## src/rtl/chain_pkg.sv

```systemverilog
// Shared definitions for blocks that sit on the 8-bit processing chain.
package chain_pkg;
   localparam int unsigned CHAIN_W    = 8;
   localparam int unsigned DROP_CNT_W = 16;

   typedef logic [CHAIN_W-1:0] chain_byte_t;
endpackage

```

## src/rtl/sync_fifo.sv

```systemverilog
// Synchronous FIFO with a registered head output and full-with-pop acceptance.
// level counts every stored entry, including the one presented on rd_data.
module sync_fifo #(
   parameter int unsigned WIDTH = 8,
   parameter int unsigned DEPTH = 16
) (
   input  logic                   clk,
   input  logic                   rst,
   input  logic                   wr_en,
   input  logic [WIDTH-1:0]       wr_data,
   output logic                   wr_ok,
   output logic [WIDTH-1:0]       rd_data,
   output logic                   rd_valid,
   input  logic                   rd_ready,
   output logic [$clog2(DEPTH):0] level
);
   localparam int unsigned PW = $clog2(DEPTH);
   localparam int unsigned LW = PW + 1;
   localparam logic [LW-1:0] FULL_LVL = LW'(DEPTH);

   logic [WIDTH-1:0] mem [DEPTH];
   logic [PW-1:0]    wr_ptr;
   logic [PW-1:0]    rd_ptr;
   logic [PW-1:0]    rd_ptr_nxt;
   logic [LW-1:0]    rem;
   logic [LW-1:0]    level_nxt;
   logic             pop;
   logic             push;

   // Handshake decode, acceptance and next occupancy.
   always_comb begin
      pop        = rd_valid && rd_ready;
      push       = wr_en && ((level < FULL_LVL) || pop);
      rd_ptr_nxt = rd_ptr + PW'(pop);
      rem        = level - LW'(pop);
      level_nxt  = rem + LW'(push);
   end

   assign wr_ok = push;

   // Storage write; contents need no reset since pointers and level gate visibility.
   always_ff @(posedge clk) begin
      if (push) begin
         mem[wr_ptr] <= wr_data;
      end
   end

   // Pointers, level and registered head.
   // When nothing older remains after a pop, the head comes straight from the
   // write port; otherwise it is the stored entry at the advanced read pointer,
   // which can never be the slot being written this cycle.
   always_ff @(posedge clk) begin
      if (rst) begin
         wr_ptr   <= '0;
         rd_ptr   <= '0;
         level    <= '0;
         rd_valid <= 1'b0;
         rd_data  <= '0;
      end else begin
         wr_ptr   <= wr_ptr + PW'(push);
         rd_ptr   <= rd_ptr_nxt;
         level    <= level_nxt;
         rd_valid <= (level_nxt != '0);
         if (rem == '0) begin
            if (push) begin
               rd_data <= wr_data;
            end
         end else begin
            rd_data <= mem[rd_ptr_nxt];
         end
      end
   end
endmodule

```

## src/rtl/chain_capture.sv

```systemverilog
// Samples the chain output byte into a FIFO, optionally only on change,
// and keeps a sticky overflow flag with a saturating drop counter.
module chain_capture
   import chain_pkg::*;
#(
   parameter int unsigned WIDTH       = CHAIN_W,
   parameter int unsigned DEPTH       = 16,
   parameter bit          CHANGE_ONLY = 1'b0
) (
   input  logic                    clk,
   input  logic                    rst,
   input  logic [WIDTH-1:0]        in,
   input  logic                    sample_en,
   output logic [WIDTH-1:0]        out_data,
   output logic                    out_valid,
   input  logic                    out_ready,
   output logic [$clog2(DEPTH):0]  level,
   output logic                    overflow,
   output logic [DROP_CNT_W-1:0]   drop_count,
   input  logic                    clear_ovf
);
   logic             have_last;
   logic [WIDTH-1:0] last_acc;
   logic             cand;
   logic             acc;
   logic             drop;

   // Push candidate after change filtering; an unaccepted candidate is a drop.
   always_comb begin
      cand = sample_en && (!CHANGE_ONLY || !have_last || (in != last_acc));
      drop = cand && !acc;
   end

   sync_fifo #(
      .WIDTH (WIDTH),
      .DEPTH (DEPTH)
   ) u_fifo (
      .clk      (clk),
      .rst      (rst),
      .wr_en    (cand),
      .wr_data  (in),
      .wr_ok    (acc),
      .rd_data  (out_data),
      .rd_valid (out_valid),
      .rd_ready (out_ready),
      .level    (level)
   );

   // Remember the last accepted sample for the change filter.
   always_ff @(posedge clk) begin
      if (rst) begin
         have_last <= 1'b0;
         last_acc  <= '0;
      end else if (acc) begin
         have_last <= 1'b1;
         last_acc  <= in;
      end
   end

   // Sticky overflow and saturating drop count; a drop coinciding with a clear counts as the first new drop.
   always_ff @(posedge clk) begin
      if (rst) begin
         overflow   <= 1'b0;
         drop_count <= '0;
      end else if (clear_ovf) begin
         overflow   <= drop;
         drop_count <= drop ? DROP_CNT_W'(1) : '0;
      end else if (drop) begin
         overflow <= 1'b1;
         if (drop_count != '1) begin
            drop_count <= drop_count + 1'b1;
         end
      end
   end
endmodule

```

## config.mk

```make
export PLATFORM = asap7
export DESIGN_NAME = chain_capture
export DESIGN_NICKNAME = d
export VERILOG_FILES = /design/src/rtl/chain_pkg.sv /design/src/rtl/sync_fifo.sv /design/src/rtl/chain_capture.sv
export SDC_FILE = /design/constraint.sdc
export NUM_CORES = 1
export LEC_CHECK = 0
export BUFFER_PORTS_ARGS = -buffer_cell BUFx2_ASAP7_75t_R
export CELL_PAD_IN_SITES_DETAIL_PLACEMENT = 0
export CELL_PAD_IN_SITES_GLOBAL_PLACEMENT = 1
export CORE_AREA = 1 1 16.9 17.1
export CORNER = TC
export CTS_CLUSTER_DIAMETER = 30
export DETAILED_ROUTE_END_ITERATION = 6
export DIE_AREA = 0 0 17.9 18.1
export MAX_ROUTING_LAYER = M5
export PLACE_DENSITY = 0.81
export SLEW_MARGIN = 20
export SYNTH_ARGS = -nofsm -noshare
export SYNTH_HDL_FRONTEND = slang
export SYNTH_SLANG_ARGS = --single-unit
export TNS_END_PERCENT = 20
```

## constraint.sdc

```tcl
# times in ps, capacitances in fF
create_clock -name clk -period 400 [get_ports clk]
set_input_delay 80 -clock clk [delete_from_list [all_inputs] [get_ports clk]]
set_output_delay 80 -clock clk [all_outputs]
set_load 5 [all_outputs]
```

==> results of run 1 <==
==> power groups by stage <==
stage                     clock network [mW]  logic, mW  registers [mW]
after floorplan                            0      0.652           0.746
after global placement                     0      0.712           0.766
after detailed placement                   0      0.715           0.764
after CTS                              0.423      0.718           0.748
after global routing                   0.437      0.750           0.753
final                                  0.421      0.720           0.747
==> per-stage QoR <==
stage | util (%) | hold slack, ps | instance area (sq um) | worst slack [ps]
2_1_floorplan | - | 56.4 | 124 | 68.9
3_3_place_gp | 49.8 | 61.1 | 126 | 24.6
3_5_place_dp | 49.8 | 61.7 | 126 | 22.0
4_1_cts | 52.1 | 36.4 | 131 | 46.5
5_1_grt | 52.1 | 35.3 | 131 | 33.6
6_report | 52.1 | 39.3 | 131 | 43.0
==> worst reg2reg max path: cells and delay by family, from the launching register on <==
kind / cells / stage delay (ps)
buffers and inverters: 1 / 30
and+or+nand+nor: 1 / 39
DFF: 1 / 71
xor gates and xnor gates: 1 / 77
AOI/OAI and AO/OA: 4 / 134
==> metal layers <==
layer	part of all wire, %	wire (um)	up-vias	global-route usage, %
M6	0	0	0	-
M5	1.7	43	0	2.07
M7	0	0	-	-
M2	44	1100	4542	24.0
M4	6.3	159	44	1.64
M3	48	1200	395	18.5
M1	-	-	3223	-
==> Yosys cell counts (7+ instances only) <==
library cell / count
AOI21x1_ASAP7_75t_R: 7
AND2x2_ASAP7_75t_R: 22
BUFx3_ASAP7_75t_R: 22
INVx1_ASAP7_75t_R: 43
AO21x1_ASAP7_75t_R: 58
DFFHQNx1_ASAP7_75t_R: 167
NOR2x1_ASAP7_75t_R: 14
OA211x2_ASAP7_75t_R: 20
AOI211x1_ASAP7_75t_R: 18
XNOR2x2_ASAP7_75t_R: 18
BUFx2_ASAP7_75t_R: 57
AND3x1_ASAP7_75t_R: 62
OAI22x1_ASAP7_75t_R: 8
OA21x2_ASAP7_75t_R: 156
BUFx6f_ASAP7_75t_R: 7
NAND2x1_ASAP7_75t_R: 152
OA31x2_ASAP7_75t_R: 7
OR3x1_ASAP7_75t_R: 47
AO22x1_ASAP7_75t_R: 7
OR4x1_ASAP7_75t_R: 8
==> cell usage in the layout (no fill, tap or decap), types with 18 or more instances in the layout <==
| master | Yosys | routed |
|---|---|---|
| INVx1_ASAP7_75t_R | 43 | 43 |
| XNOR2x2_ASAP7_75t_R | 18 | 18 |
| OA211x2_ASAP7_75t_R | 20 | 20 |
| NAND2x1_ASAP7_75t_R | 152 | 152 |
| OR3x1_ASAP7_75t_R | 47 | 47 |
| DFFHQNx1_ASAP7_75t_R | 167 | 167 |
| BUFx2_ASAP7_75t_R | 57 | 43 |
| OA21x2_ASAP7_75t_R | 156 | 156 |
| AND2x2_ASAP7_75t_R | 22 | 22 |
| BUFx3_ASAP7_75t_R | 22 | 21 |
| AOI211x1_ASAP7_75t_R | 18 | 18 |
| AND3x1_ASAP7_75t_R | 62 | 62 |
| AO21x1_ASAP7_75t_R | 58 | 57 |
==> area by class of cell <==
type	count	area (sq um)	area share (%)
tap	118	3.44	2.62
clock buffer	19	3.60	2.74
timing repair buffer	69	5.70	4.34
clock inverter	12	2.20	1.68
sequential	167	48.7	37.1
multi-input combinational	644	65.8	50.1
inverter	44	1.97	1.50
==> flip-flops by register name, summed over array words and instances, names as in the netlist <==
| register | count |
|---|---|
| u_fifo.mem | 128 |
| overflow | 1 |
| u_fifo.wr_ptr | 4 |
| u_fifo.rd_data | 8 |
| u_fifo.level | 5 |
| drop_count | 16 |
| u_fifo.rd_valid | 1 |
| u_fifo.rd_ptr | 4 |
==> worst min path at each step <==
stage	from	slack, ps	depth (start not counted)	end
6_report	clear_ovf	39	3	drop_count[4]$_SDFFE_PP0P_
2_1_floorplan	drop_count[15]$_SDFFE_PP0P_	56	1	drop_count[15]$_SDFFE_PP0P_
5_1_grt	clear_ovf	35	3	drop_count[4]$_SDFFE_PP0P_
3_5_place_dp	drop_count[15]$_SDFFE_PP0P_	62	1	drop_count[15]$_SDFFE_PP0P_
4_1_cts	clear_ovf	36	3	drop_count[4]$_SDFFE_PP0P_
3_3_place_gp	drop_count[15]$_SDFFE_PP0P_	61	1	drop_count[15]$_SDFFE_PP0P_
==> cells by family after synthesis <==
group | Yosys count | share of synthesized area, %
buffers and inverters | 131 | 7.43
XOR/XNOR | 21 | 2.75
AO/OA/AOI/OAI | 296 | 26.7
flip-flops | 167 | 39.4
AND/OR/NAND/NOR | 327 | 23.8
==> flow_results.org, run 1 <==
** Synthesis
- Synthesized instance count :: 942
- Number of distinct library cells after synthesis :: 38
- Summing every instance area after synthesis gives 124 sq um.
- Yosys attributes the largest share of cell area to DFFHQNx1_ASAP7_75t_R (39%), OA21x2_ASAP7_75t_R (13%), NAND2x1_ASAP7_75t_R (11%), AND3x1_ASAP7_75t_R (4.4%), AO21x1_ASAP7_75t_R (4.1%).
- The number of nets handed over by synthesis was 955.
- Cell taking the most area after synthesis :: DFFHQNx1_ASAP7_75t_R
- Summing the sequential cell areas from Yosys gives 39.4% of the chip area.
- The synthesized design contains 167 register bits.
- A synthesized cell averages 0.131 sq um.
- Fraction of registers with async set/reset :: 0%
- After synthesis, the largest area contributor takes up 39.4% of total cell area.
- Top_reg_cell synth :: DFFHQNx1_ASAP7_75t_R
- For this run, the number of Yosys warnings is 1.

** Global routing
- In the global route stage, overall resource usage came out at 12.3%.
- Remaining Overflow, GRT :: 0
- Entering global routing, the biggest net connects 36 pins.
- The via count of the first global-routing pass is 7188.
- The first global-routing pass estimated 3880 um of wire.

** STA
- Tcrit/Tclk final :: 89.3%
- The number of hold violations in the final report came to 0.
- The max-slew violation total from the final report is 0.
- Transition at the pin with the smallest max-transition slack :: 162 ps
- Final setup violating endpoints :: 0
- Across the routed clock network, the largest skew measured is 6.80 ps.
- Setup repair after global routing missed its margin :: no
- Timing would allow up to 2.80 GHz.
- The worst pin sits at a relative slew slack of 49.4%.
- Minimum clock period after layout :: 357 ps
- Total negative slack :: 0 ps

** CTS
- Number of H-tree levels :: 4
- Once the clock tree was built, the setup fixing pass inserted 0 buffers.
- Clock transition at path regs :: 18 ps
- The tree built by TritonCTS fans out to 167 sinks.
- The number of hold buffers added after CTS was 0.
- Root Buffer Master :: BUFx4_ASAP7_75t_R
- CTS Buf Count :: 17
- Worst-Skew Late Latency :: 87 ps
- Number of buffers on the longest clock path :: 2
- TritonCTS built the clock tree.
- PostCTS Resize Cnt :: 0

** Worst setup path
- Tracing the worst setup path back leads to its startpoint at u_fifo.rd_ptr[0]$_SDFF_PP0_.
- Critical-path top delay cell :: XNOR2x2_ASAP7_75t_R
- Element type at the critical path start :: flip-flop
- WS Path Type :: reg2reg
- The number of cells on the worst reg-to-reg path is 7.
- Setup crit end kind :: flip-flop
- Critical path buffers and inverters :: 1
- Worst path cell trace :: INVx1, AND3x1, XNOR2x2, OA21x2, AO221x1, OA211x2, OA21x2
- RR Endpoint :: u_fifo.rd_data[6]$_SDFFE_PP0P_
- Data on the critical path is required at its endpoint by 478 ps.
- Total stage count of the critical path :: 7
- FF-to-FF Start :: u_fifo.rd_ptr[0]$_SDFF_PP0_
- Maximum single-stage delay on the critical path :: 76 ps
- CP endpoint :: u_fifo.rd_data[6]$_SDFFE_PP0P_
- Critical Path Most Common Cell :: OA21x2_ASAP7_75t_R
- Setup slack on the worst reg-to-reg path comes out at 43 ps.
- Data arrives at the worst endpoint at 435 ps.
- In this run the worst path has a maximum fanout of 26.
- Among cell families on the critical path, the largest total delay comes from compound AO/OA/AOI/OAI gates.

** Floorplan
- From left edge to right edge, the die measures 17.9 um.
- The floorplan has 59 rows.
- Die height :: 18.1 um
- During I/O placement, the number of pins put on the boundary was 44.
- The floorplan step defined a die boundary enclosing 324 sq um.
- The core region is 252 sq um.
- Once the floorplan was initialized, standard cells occupied 49.1% of the core.

** Routing
- Vias per cell :: 7.65
- Vias :: 8204
- Final antenna-violating net count :: 0
- Routed length per placed instance :: 2.34 um
- DRT Wirelength :: 2510 um
- For this run, design rule violations remaining after detail routing come to 0.
- Initial DRC count :: 172
- Number of optimization iterations in the first detailed-route pass :: 3

** Pwr
- In this run switching power makes up 34.4% of total power.
- For this design the static power due to leakage is 119 nW.
- Share of power burned in combinational logic :: 38.1%
- Internal Power :: 1.24 mW
- Summed over all nets, the switching power comes to 0.649 mW.
- Total power :: 1.89 mW
- Power Density :: 14400 nW/um^2
- Peak supply drop :: 6510 uV
- In this run, flip-flops and latches consume 39.6% of the power.
- Share of total power in the clock network :: 22.3%

** Layout
- At the end of the flow, the number of nets in the layout was 956.
- Fill cell total of the finished layout :: 1304
- Area delta synth->final :: 6.26%
- Final cell count without fillers :: 1073
- Fraction of layout instances using a drive strength above 1 :: 35.5%
- The number of antenna diodes in the final layout is 0.

** Placed design
- Final estimated routing congestion in global placement :: 0.652
- During placement, the flow inserted port buffers numbering 43.
- Cell Count Post-Placement :: 1042
- The wire-length estimate of the detail-placed layout is 1730 um.

** Min path
- Min-Delay Path Class :: in2reg

** Run status
- Result of the run :: finished, final reports clean

** Flow run
- Max-cap viol count :: 0
No activity file was read; power rests on OpenSTA's default activity.
==> inputs of run 2 (changes only) <==
CORE_AREA = 1 1 23.4 12.5   (was 1 1 16.9 17.1)
DIE_AREA = 0 0 24.4 13.5   (was 0 0 17.9 18.1)
MAX_ROUTING_LAYER = default   (was M5)
==> run 2 against run 1 <==
Register-to-register slack gained 7 ps. Design area rose by 1.0%. Clock power increased by 38%. Critical path depth stayed put. Cell count decreased by 2.5%. First-iteration DRC count is 0.58% lower. Worst setup slack better by 7.1 ps. Global-route usage fell by 1.7 points. Sequential power rose by 0.8%. Largest cell class unchanged.
==> flow_results.org, run 2 (synthesized netlist as in run 1, its figures left out) <==
** Floorplan
- The row count came to 42 (-29%).
- Floorplan die width :: 24.4 um (+36%)
- Num ports :: 44 (unchanged)
- CORE AREA :: 254 sq um (+0.58%)
- The initial standard-cell utilization of the core is 48.8% (-0.29 points).
- Overall die area :: 329 sq um (+1.7%)
- Die height :: 13.5 um (-25%)

** Worst setup path
- The worst-path maximum fanout was 9 (-65%).
- FF-to-FF Start :: drop_count[1]$_SDFFE_PP0P_
- The number of buffer and inverter stages on the critical path was 0 (-1).
- Setup crit end kind :: flip-flop
- The minimum setup slack among reg-to-reg paths was 50 ps (+7 ps).
- Maximum single-stage delay on the critical path :: 68 ps (-9 ps)
- The path depth of the worst reg2reg path came to 7 (unchanged).
- Endpoint required time on the critical path :: 474 ps (-4 ps)
- Walking the worst path, the cells encountered are OR4x1, OR2x6, OR5x1, NAND2x2, OR4x1, XNOR2x2, AND2x4.
- The endpoint identified for the worst register-to-register timing path is drop_count[6]$_SDFFE_PP0P_.
- STA classifies the critical path startpoint as a flip-flop.
- Cell family with the largest share of critical-path delay :: simple AND/OR/NAND/NOR gates
- Counting stages on the worst path, the most repeated cell is OR4x1_ASAP7_75t_R.
- The critical path in this run is classified as reg2reg.
- Critical-path top delay cell :: OR4x1_ASAP7_75t_R
- The arrival time at the worst endpoint was 424 ps (-12 ps).

** Layout
- Area delta synth->final :: 7.37%
- Fill cell total of the finished layout :: 1260 (-3.4%)
- Final cell count without fillers :: 1046 (-2.5%)
- The ratio of cells with drive above 1 in the final layout came to 36.0% (+0.47 points).
- Register with the most flip-flops :: u_fifo.mem
- Most used cells in the layout excluding fill and tap cells :: DFFHQNx1_ASAP7_75t_R (167), OA21x2_ASAP7_75t_R (156), NAND2x1_ASAP7_75t_R (152)
- Most common cell after layout, fill and taps aside :: DFFHQNx1_ASAP7_75t_R
- Flip-flop count of the largest register after layout :: 128 (unchanged)
- Registers with the most flip-flops :: u_fifo.mem x128, drop_count x16, u_fifo.rd_data x8
- Antenna fix cells :: 0 (unchanged)
- Fraction of the core area covered by cells at the end of the flow :: 52.4% (+0.24 points)
- The number of nets in the finished design came to 962 (+0.63%).

** Min path
- Cell depth of the worst hold path :: 3 (unchanged)
- Hold path endpoint :: drop_count[4]$_SDFFE_PP0P_
- The worst hold path begins at clear_ovf.
- The worst hold path belongs to the class in2reg.

** STA
- The ratio of final minimum period to clock period was 87.5% (-1.8 points).
- The worst max-slew margin expressed relative to the limit came to 46.7% (-2.7 points).
- The largest clock skew in the final design was 8.68 ps (+1.88 ps).
- Final setup violating endpoints :: 0 (unchanged)
- The final-layout setup total negative slack was 0 ps (unchanged).
- The maximum achievable frequency was 2.86 GHz (+2.0%).
- The number of hold violations in the final report was 0 (unchanged).
- The max-slew violation total from the final report came to 0 (unchanged).
- Minimum clock period after layout :: 350 ps (-7.08 ps)
- Worst hold margin :: 46.7 ps (+7.36 ps)
- Setup repair after global routing missed its margin :: no
- The slew at the pin with the worst max-slew slack was 171 ps (+8.77 ps).

** CTS
- Clock transition at path regs :: 13 ps (-5 ps)
- The hold buffer count at CTS came to 0 (unchanged).
- The total CTS buffers is 17 (unchanged).
- The maximum count of clock buffers along a single path was 2 (unchanged).
- The number of buffers inserted to repair setup after CTS was 0 (unchanged).
- Root Buffer Master :: BUFx8_ASAP7_75t_R
- PostCTS Resize Cnt :: 0 (unchanged)
- CTS tree :: done
- The number of clock sinks came to 167 (unchanged).
- The insertion delay to the later sink of the worst-skew pair is 82 ps (-5 ps).
- Number of H-tree levels :: 4 (unchanged)

** Routing
- Detailed-routing wirelength on M2 :: 1370 um (+24%)
- The post-route DRC violation count came to 0 (unchanged).
- M4 Wirelength :: 374 um (+140%)
- The via density per instance was 8.28 (+8.3%).
- M3 wire len :: 1050 um (-13%)
- The detailed-route wire length is 2840 um (+13%).
- Initial DRC count :: 171 (-0.58%)
- Uppermost layer routed :: M5
- The total number of vias was 8661 (+5.6%).
- Routed length per placed instance :: 2.72 um (+16%)
- Final antenna-violating net count :: 0 (unchanged)
- The iteration count of the initial detailed-routing pass is 4 (+1).

** Placed design
- The number of port buffers is 43 (unchanged).
- The placed wire-length estimate came to 1960 um (+14%).
- The global placement routability congestion was 0.620 (-4.9%).
- Cell Count Post-Placement :: 1014 (-2.7%)

** Global routing
- The overflow left after global routing was 0 (unchanged).
- Maximum number of pins on one net before global-route repair :: 33 (-8.3%)
- The global-route wire length before repair was 4190 um (+7.9%).
- Number of global-route vias before repair :: 7154 (-0.47%)
- The overall fraction of global-route tracks in use was 10.6% (-1.7 points).

** Pwr
- Power Density :: 15600 nW/um^2 (+8.7%)
- LEAKAGE :: 125 nW (+5.0%)
- Peak supply drop :: 6630 uV (+1.8%)

** Flow run
- The number of max-cap violations is 0 (unchanged).

** Run status
- The run finished with clean final reports.
## run 2: worst max-delay path by stage
stage | slack [ps] | startpoint | endpoint | depth (start not counted)
after detailed placement | 23 | out_ready | u_fifo.rd_data[0]$_SDFFE_PP0P_ | 8
after floorplan | 69 | u_fifo.rd_valid$_SDFF_PP0_ | u_fifo.rd_data[7]$_SDFFE_PP0P_ | 8
after global routing | 43 | u_fifo.rd_valid$_SDFF_PP0_ | u_fifo.rd_data[6]$_SDFFE_PP0P_ | 8
after global placement | 28 | out_ready | u_fifo.rd_data[1]$_SDFFE_PP0P_ | 8
after CTS | 51 | u_fifo.rd_valid$_SDFF_PP0_ | u_fifo.rd_data[6]$_SDFFE_PP0P_ | 8
final | 50 | drop_count[1]$_SDFFE_PP0P_ | drop_count[6]$_SDFFE_PP0P_ | 7
## run 2: area by class of cell
type | count | area, sq um | area share [%]
multi-input combinational | 644 | 65.8 | 49.5
clock inverter | 7 | 0.627 | 0.472
tap | 84 | 2.45 | 1.85
timing repair buffer | 75 | 6.46 | 4.87
sequential | 167 | 48.7 | 36.7
clock buffer | 25 | 6.78 | 5.11
inverter | 44 | 1.97 | 1.48
## run 2: report_power, final
group / leakage [nW] / switching (mW) / internal (mW) / total, mW
clock network: 11.3 / 0.218 / 0.363 / 0.581
registers: 37.1 / 0.0859 / 0.667 / 0.753
logic: 76.6 / 0.363 / 0.376 / 0.740
## run 2: per-stage QoR
stage	power (mW)	setup WS (ps)	cell area, sq um
final	2.07	50.1	133
after global routing	2.13	43.3	133
after CTS	2.07	50.6	133
after detailed placement	1.50	22.8	125
after global placement	1.50	27.6	125
after floorplan	1.40	68.9	124
## run 2: worst min-delay path, delay by kind of cell
kind,cells,cell delay (ps)
AO/OA/AOI/OAI,1,10
AND/OR/NAND/NOR,1,28
buffers and inverters,1,18
## run 2: per-layer routing
metal | up-vias | global-route usage, %
M1 | 3238 | -
M2 | 4742 | 30.5
M3 | 609 | 15.1
M4 | 72 | 4.70
M5 | 0 | 2.31
M6 | 0 | 0
M7 | - | 0
==> inputs of run 3 (changes only) <==
ABC_AREA = 1   (was default)
CORE_AREA = 1 1 25.2 13.4   (was 1 1 23.4 12.5)
DIE_AREA = 0 0 26.2 14.4   (was 0 0 24.4 13.5)
PLACE_DENSITY = 0.75   (was 0.81)
==> run 3 against run 2 <==
Non-clock buffer count increased by 1. Global-route usage is 1.2 points lower. Flip-flop and latch count unchanged. First-iteration DRC count decreased by 24%. Critical path depth is 2 higher. Via count up 0.18%. Clock skew shrank 1.5 ps. Highest routed layer unchanged. Die area increased by 15%. Clock power increased by 14%. Worst setup slack gained 9.8 ps. Core utilization shrank 4.8 points. Sequential power is 0.5% higher.
==> flow_results.org, run 3 <==
** Layout
- Registers with the most flip-flops :: u_fifo.mem x128, drop_count x16, u_fifo.rd_data x8
- The number of flip-flops in the largest register came to 128 (unchanged).
- Fraction of layout instances using a drive strength above 1 :: 14.8% (-21 points)
- The top cell types in the final layout, fill and taps aside, are NOR2x1_ASAP7_75t_R (243), AO21x1_ASAP7_75t_R (189), DFFHQNx1_ASAP7_75t_R (167).
- Final nets :: 1071 (+11%)
- Area delta synth->final :: 7.48% (about the same)
- Antenna fix cells :: 0 (unchanged)
- Register with the most flip-flops :: u_fifo.mem
- Most common cell after layout, fill and taps aside :: NOR2x1_ASAP7_75t_R

** Routing
- Remaining DRCs :: 0 (unchanged)
- Initial DRC count :: 130 (-24%)
- M3 wire len :: 1060 um (+0.48%)
- Number of optimization iterations in the first detailed-route pass :: 4 (unchanged)
- The average wire per standard cell came to 2.47 um (-9.0%).
- Vias per cell :: 7.47 (-9.7%)
- Vias :: 8677 (+0.18%)
- Final antenna-violating net count :: 0 (unchanged)
- Detailed-routing wirelength on M2 :: 1450 um (+6.3%)
- M4 Wirelength :: 314 um (-16%)
- The detailed-route wire length is 2870 um (+1.0%).

** Pwr
- The static leakage came to 123 nW (-1.6%).
- Peak supply drop :: 5610 uV (-15%)
- Power Density :: 16100 nW/um^2 (+3.3%)

** Worst setup path
- STA classifies the critical path endpoint as a flip-flop.
- The cell family contributing the most delay on the critical path is simple AND/OR/NAND/NOR gates.
- The largest stage delay on the critical path came to 66 ps (about the same).
- In this run the critical register-to-register path is captured at drop_count[9]$_SDFFE_PP0P_.
- Element type at the critical path start :: flip-flop
- The data required time at the worst endpoint came to 469 ps (-5 ps).
- The path depth of the worst reg2reg path is 9 (+2).
- CP max FO :: 8 (-1)
- Counting stages on the worst path, the most repeated cell is NAND2x1_ASAP7_75t_R.
- Worst R2R Setup Slack :: 60 ps (+10 ps)
- Critical path buffers and inverters :: 1 (+1)
- Worst path cell trace :: OR3x1, NOR2x2, NAND2x1, NOR2x2, NAND2x1, OAI21x1, INVx2, NAND2x1, AOI21x1
- In this run the critical register-to-register path is launched from drop_count[2]$_SDFFE_PP0P_.
- WS Path Type :: reg2reg
- The arrival time at the worst endpoint came to 409 ps (-15 ps).
- The slowest stage of the critical path is the DFFHQNx1_ASAP7_75t_R cell.

** Synthesis
- DFFHQNx1_ASAP7_75t_R takes more of the synthesized area than any other cell.
- The synthesized netlist net count came to 1057 (+11%).
- The gate count of the mapped netlist came to 1044 (+11%).
- Post-synthesis sequential element count :: 167 (unchanged)
- Top_reg_cell synth :: DFFHQNx1_ASAP7_75t_R
- Ranked by instance count, the synthesized netlist is headed by NOR2x1_ASAP7_75t_R (243), AO21x1_ASAP7_75t_R (189), DFFHQNx1_ASAP7_75t_R (167).
- The post-synthesis cell area came to 130 sq um (+5.1%).
- Mean instance size in the synthesized netlist :: 0.124 sq um (-5.2%)
- Most frequent cell after synthesis :: NOR2x1_ASAP7_75t_R
- Synthesis Warnings :: 1 (unchanged)
- Sequential-to-total area share from yosys stat :: 37.5% (-1.9 points)
- Number of distinct library cells after synthesis :: 26 (-32%)
- Ranked by total cell area, the synthesized netlist is headed by DFFHQNx1_ASAP7_75t_R (37%), NOR2x1_ASAP7_75t_R (16%), AO21x1_ASAP7_75t_R (13%), AOI21x1_ASAP7_75t_R (5.8%), OAI21x1_ASAP7_75t_R (4.8%).
- The area share of the largest cell type after synthesis came to 37.5% (-1.9 points).
- The share of synthesized flip-flops with an asynchronous set or reset is 0% (unchanged).

** Flow run
- The number of max-cap violations is 0 (unchanged).

** Min path
- Min-Delay Path Class :: in2reg
- Cell depth of the worst hold path :: 2 (-1)
- Min-Delay Startpoint :: rst
- The path with the worst hold slack has its endpoint at drop_count[5]$_SDFFE_PP0P_.

** CTS
- Post-CTS Hold Fix Bufs :: 0 (unchanged)
- Worst-Skew Late Latency :: 81 ps (about the same)
- The count of instances resized after the clock tree is built came to 0 (unchanged).
- Root Buffer Master :: BUFx8_ASAP7_75t_R
- The number of clock sinks came to 167 (unchanged).
- The maximum count of clock buffers along a single path came to 2 (unchanged).
- CTS Buf Count :: 17 (unchanged)
- Number of setup buffers added after CTS :: 0 (unchanged)
- TritonCTS built the clock tree.
- The clock-pin slew of the registers on the worst-case setup and hold paths is 16 ps (+3 ps).
- The count of H-tree levels built during CTS came to 4 (unchanged).

** Floorplan
- The total die area was 377 sq um (+15%).
- Number of cell rows :: 45 (+7.1%)
- Initial cell density of the core :: 44.3% (-4.5 points)
- The I/O pin total is 44 (unchanged).
- The die extent in x came to 26.2 um (+7.4%).
- The floorplan core area was 293 sq um (+16%).
- Die height :: 14.4 um (+6.7%)

** STA
- The final-report setup violation count was 0 (unchanged).
- Transition at the pin with the smallest max-transition slack :: 111 ps (-59.3 ps)
- The time the worst path needs with I/O delays and setup is 340 ps (-9.81 ps).
- Smallest setup slack after layout :: 59.9 ps (+9.81 ps)
- Total negative slack :: 0 ps (unchanged)
- Tcrit/Tclk final :: 85.0% (-2.5 points)
- Number of max-slew violations in the final report :: 0 (unchanged)
- Final worst clock skew :: 7.22 ps (-1.46 ps)
- Max-slew headroom at the worst pin :: 65.2% (+19 points)
- The maximum achievable frequency was 2.94 GHz (+2.9%).
- Setup repair after global routing left no endpoint under its margin.
- The number of hold violations in the final report is 0 (unchanged).

** Placed design
- DP Worst Slack :: 42.0 ps (+19.2 ps)
- The number of port buffers is 43 (unchanged).
- The global placement routability congestion came to 0.579 (-6.6%).
- HPWL after DPL :: 2030 um (+3.2%)

** Global routing
- Remaining Overflow, GRT :: 0 (unchanged)
- The overall fraction of global-route tracks in use came to 9.43% (-1.2 points).
- Maximum number of pins on one net before global-route repair :: 40 (+21%)
- The global-route wire length before repair was 4310 um (+3.0%).
- Number of global-route vias before repair :: 7350 (+2.7%)

** Run status
- The flow ran to the end, and the final reports show no timing, DRC or antenna violations.
-- run 3: cell types whose count changed after synthesis, sizes merged, moves of 19 or more --
| cell | change |
|---|---|
| AND3 | -37 |
| AO21 | +132 |
| AOI21 | +58 |
| INV | +33 |
| NAND2 | -91 |
| NAND3 | +19 |
| NOR2 | +235 |
| OA21 | -151 |
| OA211 | -20 |
| OAI21 | +47 |
| OR3 | -29 |
| XNOR2 | -19 |
-- run 3: how the worst max path moves through the flow --
stage	from	to	cells after the start	slack [ps]
finish	drop_count[2]$_SDFFE_PP0P_	drop_count[9]$_SDFFE_PP0P_	9	60
global route	drop_count[4]$_SDFFE_PP0P_	drop_count[10]$_SDFFE_PP0P_	10	47
CTS	drop_count[4]$_SDFFE_PP0P_	drop_count[13]$_SDFFE_PP0P_	10	67
detailed placement	out_ready	u_fifo.rd_data[6]$_SDFFE_PP0P_	10	42
global placement	out_ready	u_fifo.rd_data[3]$_SDFFE_PP0P_	10	48
floorplan	out_ready	u_fifo.rd_data[0]$_SDFFE_PP0P_	9	75
-- run 3: final cells by class --
cell class / count / area [sq um]
multi-input combinational: 719 / 69.9
tap: 90 / 2.62
clock inverter: 4 / 0.365
inverter: 77 / 3.48
fill: 1496 / 154
sequential: 167 / 48.7
clock buffer: 28 / 8.19
timing repair buffer: 76 / 6.37
-- run 3: through the flow --
stage / hold WS, ps / utilization [%] / area [sq um] / power [mW] / instances
floorplan: 55.5 / - / 130 / 1.48 / 1044
global placement: 58.8 / 44.7 / 131 / 1.60 / 1129
detailed placement: 58.7 / 44.7 / 131 / 1.60 / 1129
CTS: 14.4 / 47.6 / 140 / 2.25 / 1161
global route: 11.9 / 47.6 / 140 / 2.32 / 1161
finish: 13.8 / 47.6 / 140 / 2.25 / 1161
-- run 3: report_power, final --
part	internal, mW	leakage, nW	switching [mW]	total [mW]
clock network	0.441	13.3	0.220	0.661
registers	0.680	36.8	0.0772	0.757
logic	0.342	72.9	0.492	0.834
-- run 3: kinds of logic (layout without fill, tap and decap cells) --
logic type / Yosys count / count (layout) / share of synthesized area, %
AO/OA/AOI/OAI: 314 / 314 / 23.9
flip-flops: 167 / 167 / 37.5
buffers and inverters: 158 / 185 / 8.72
XOR/XNOR: 17 / 17 / 2.10
AND/OR/NAND/NOR: 388 / 388 / 27.8
-- run 3: routing by layer --
metal	global-route usage [%]	share of wire [%]	up-vias
M4	3.46	11	70
M7	0	0	-
M5	1.79	1.7	0
M1	-	-	3397
M2	28.1	51	4734
M3	13.5	37	476
M6	0	0	0
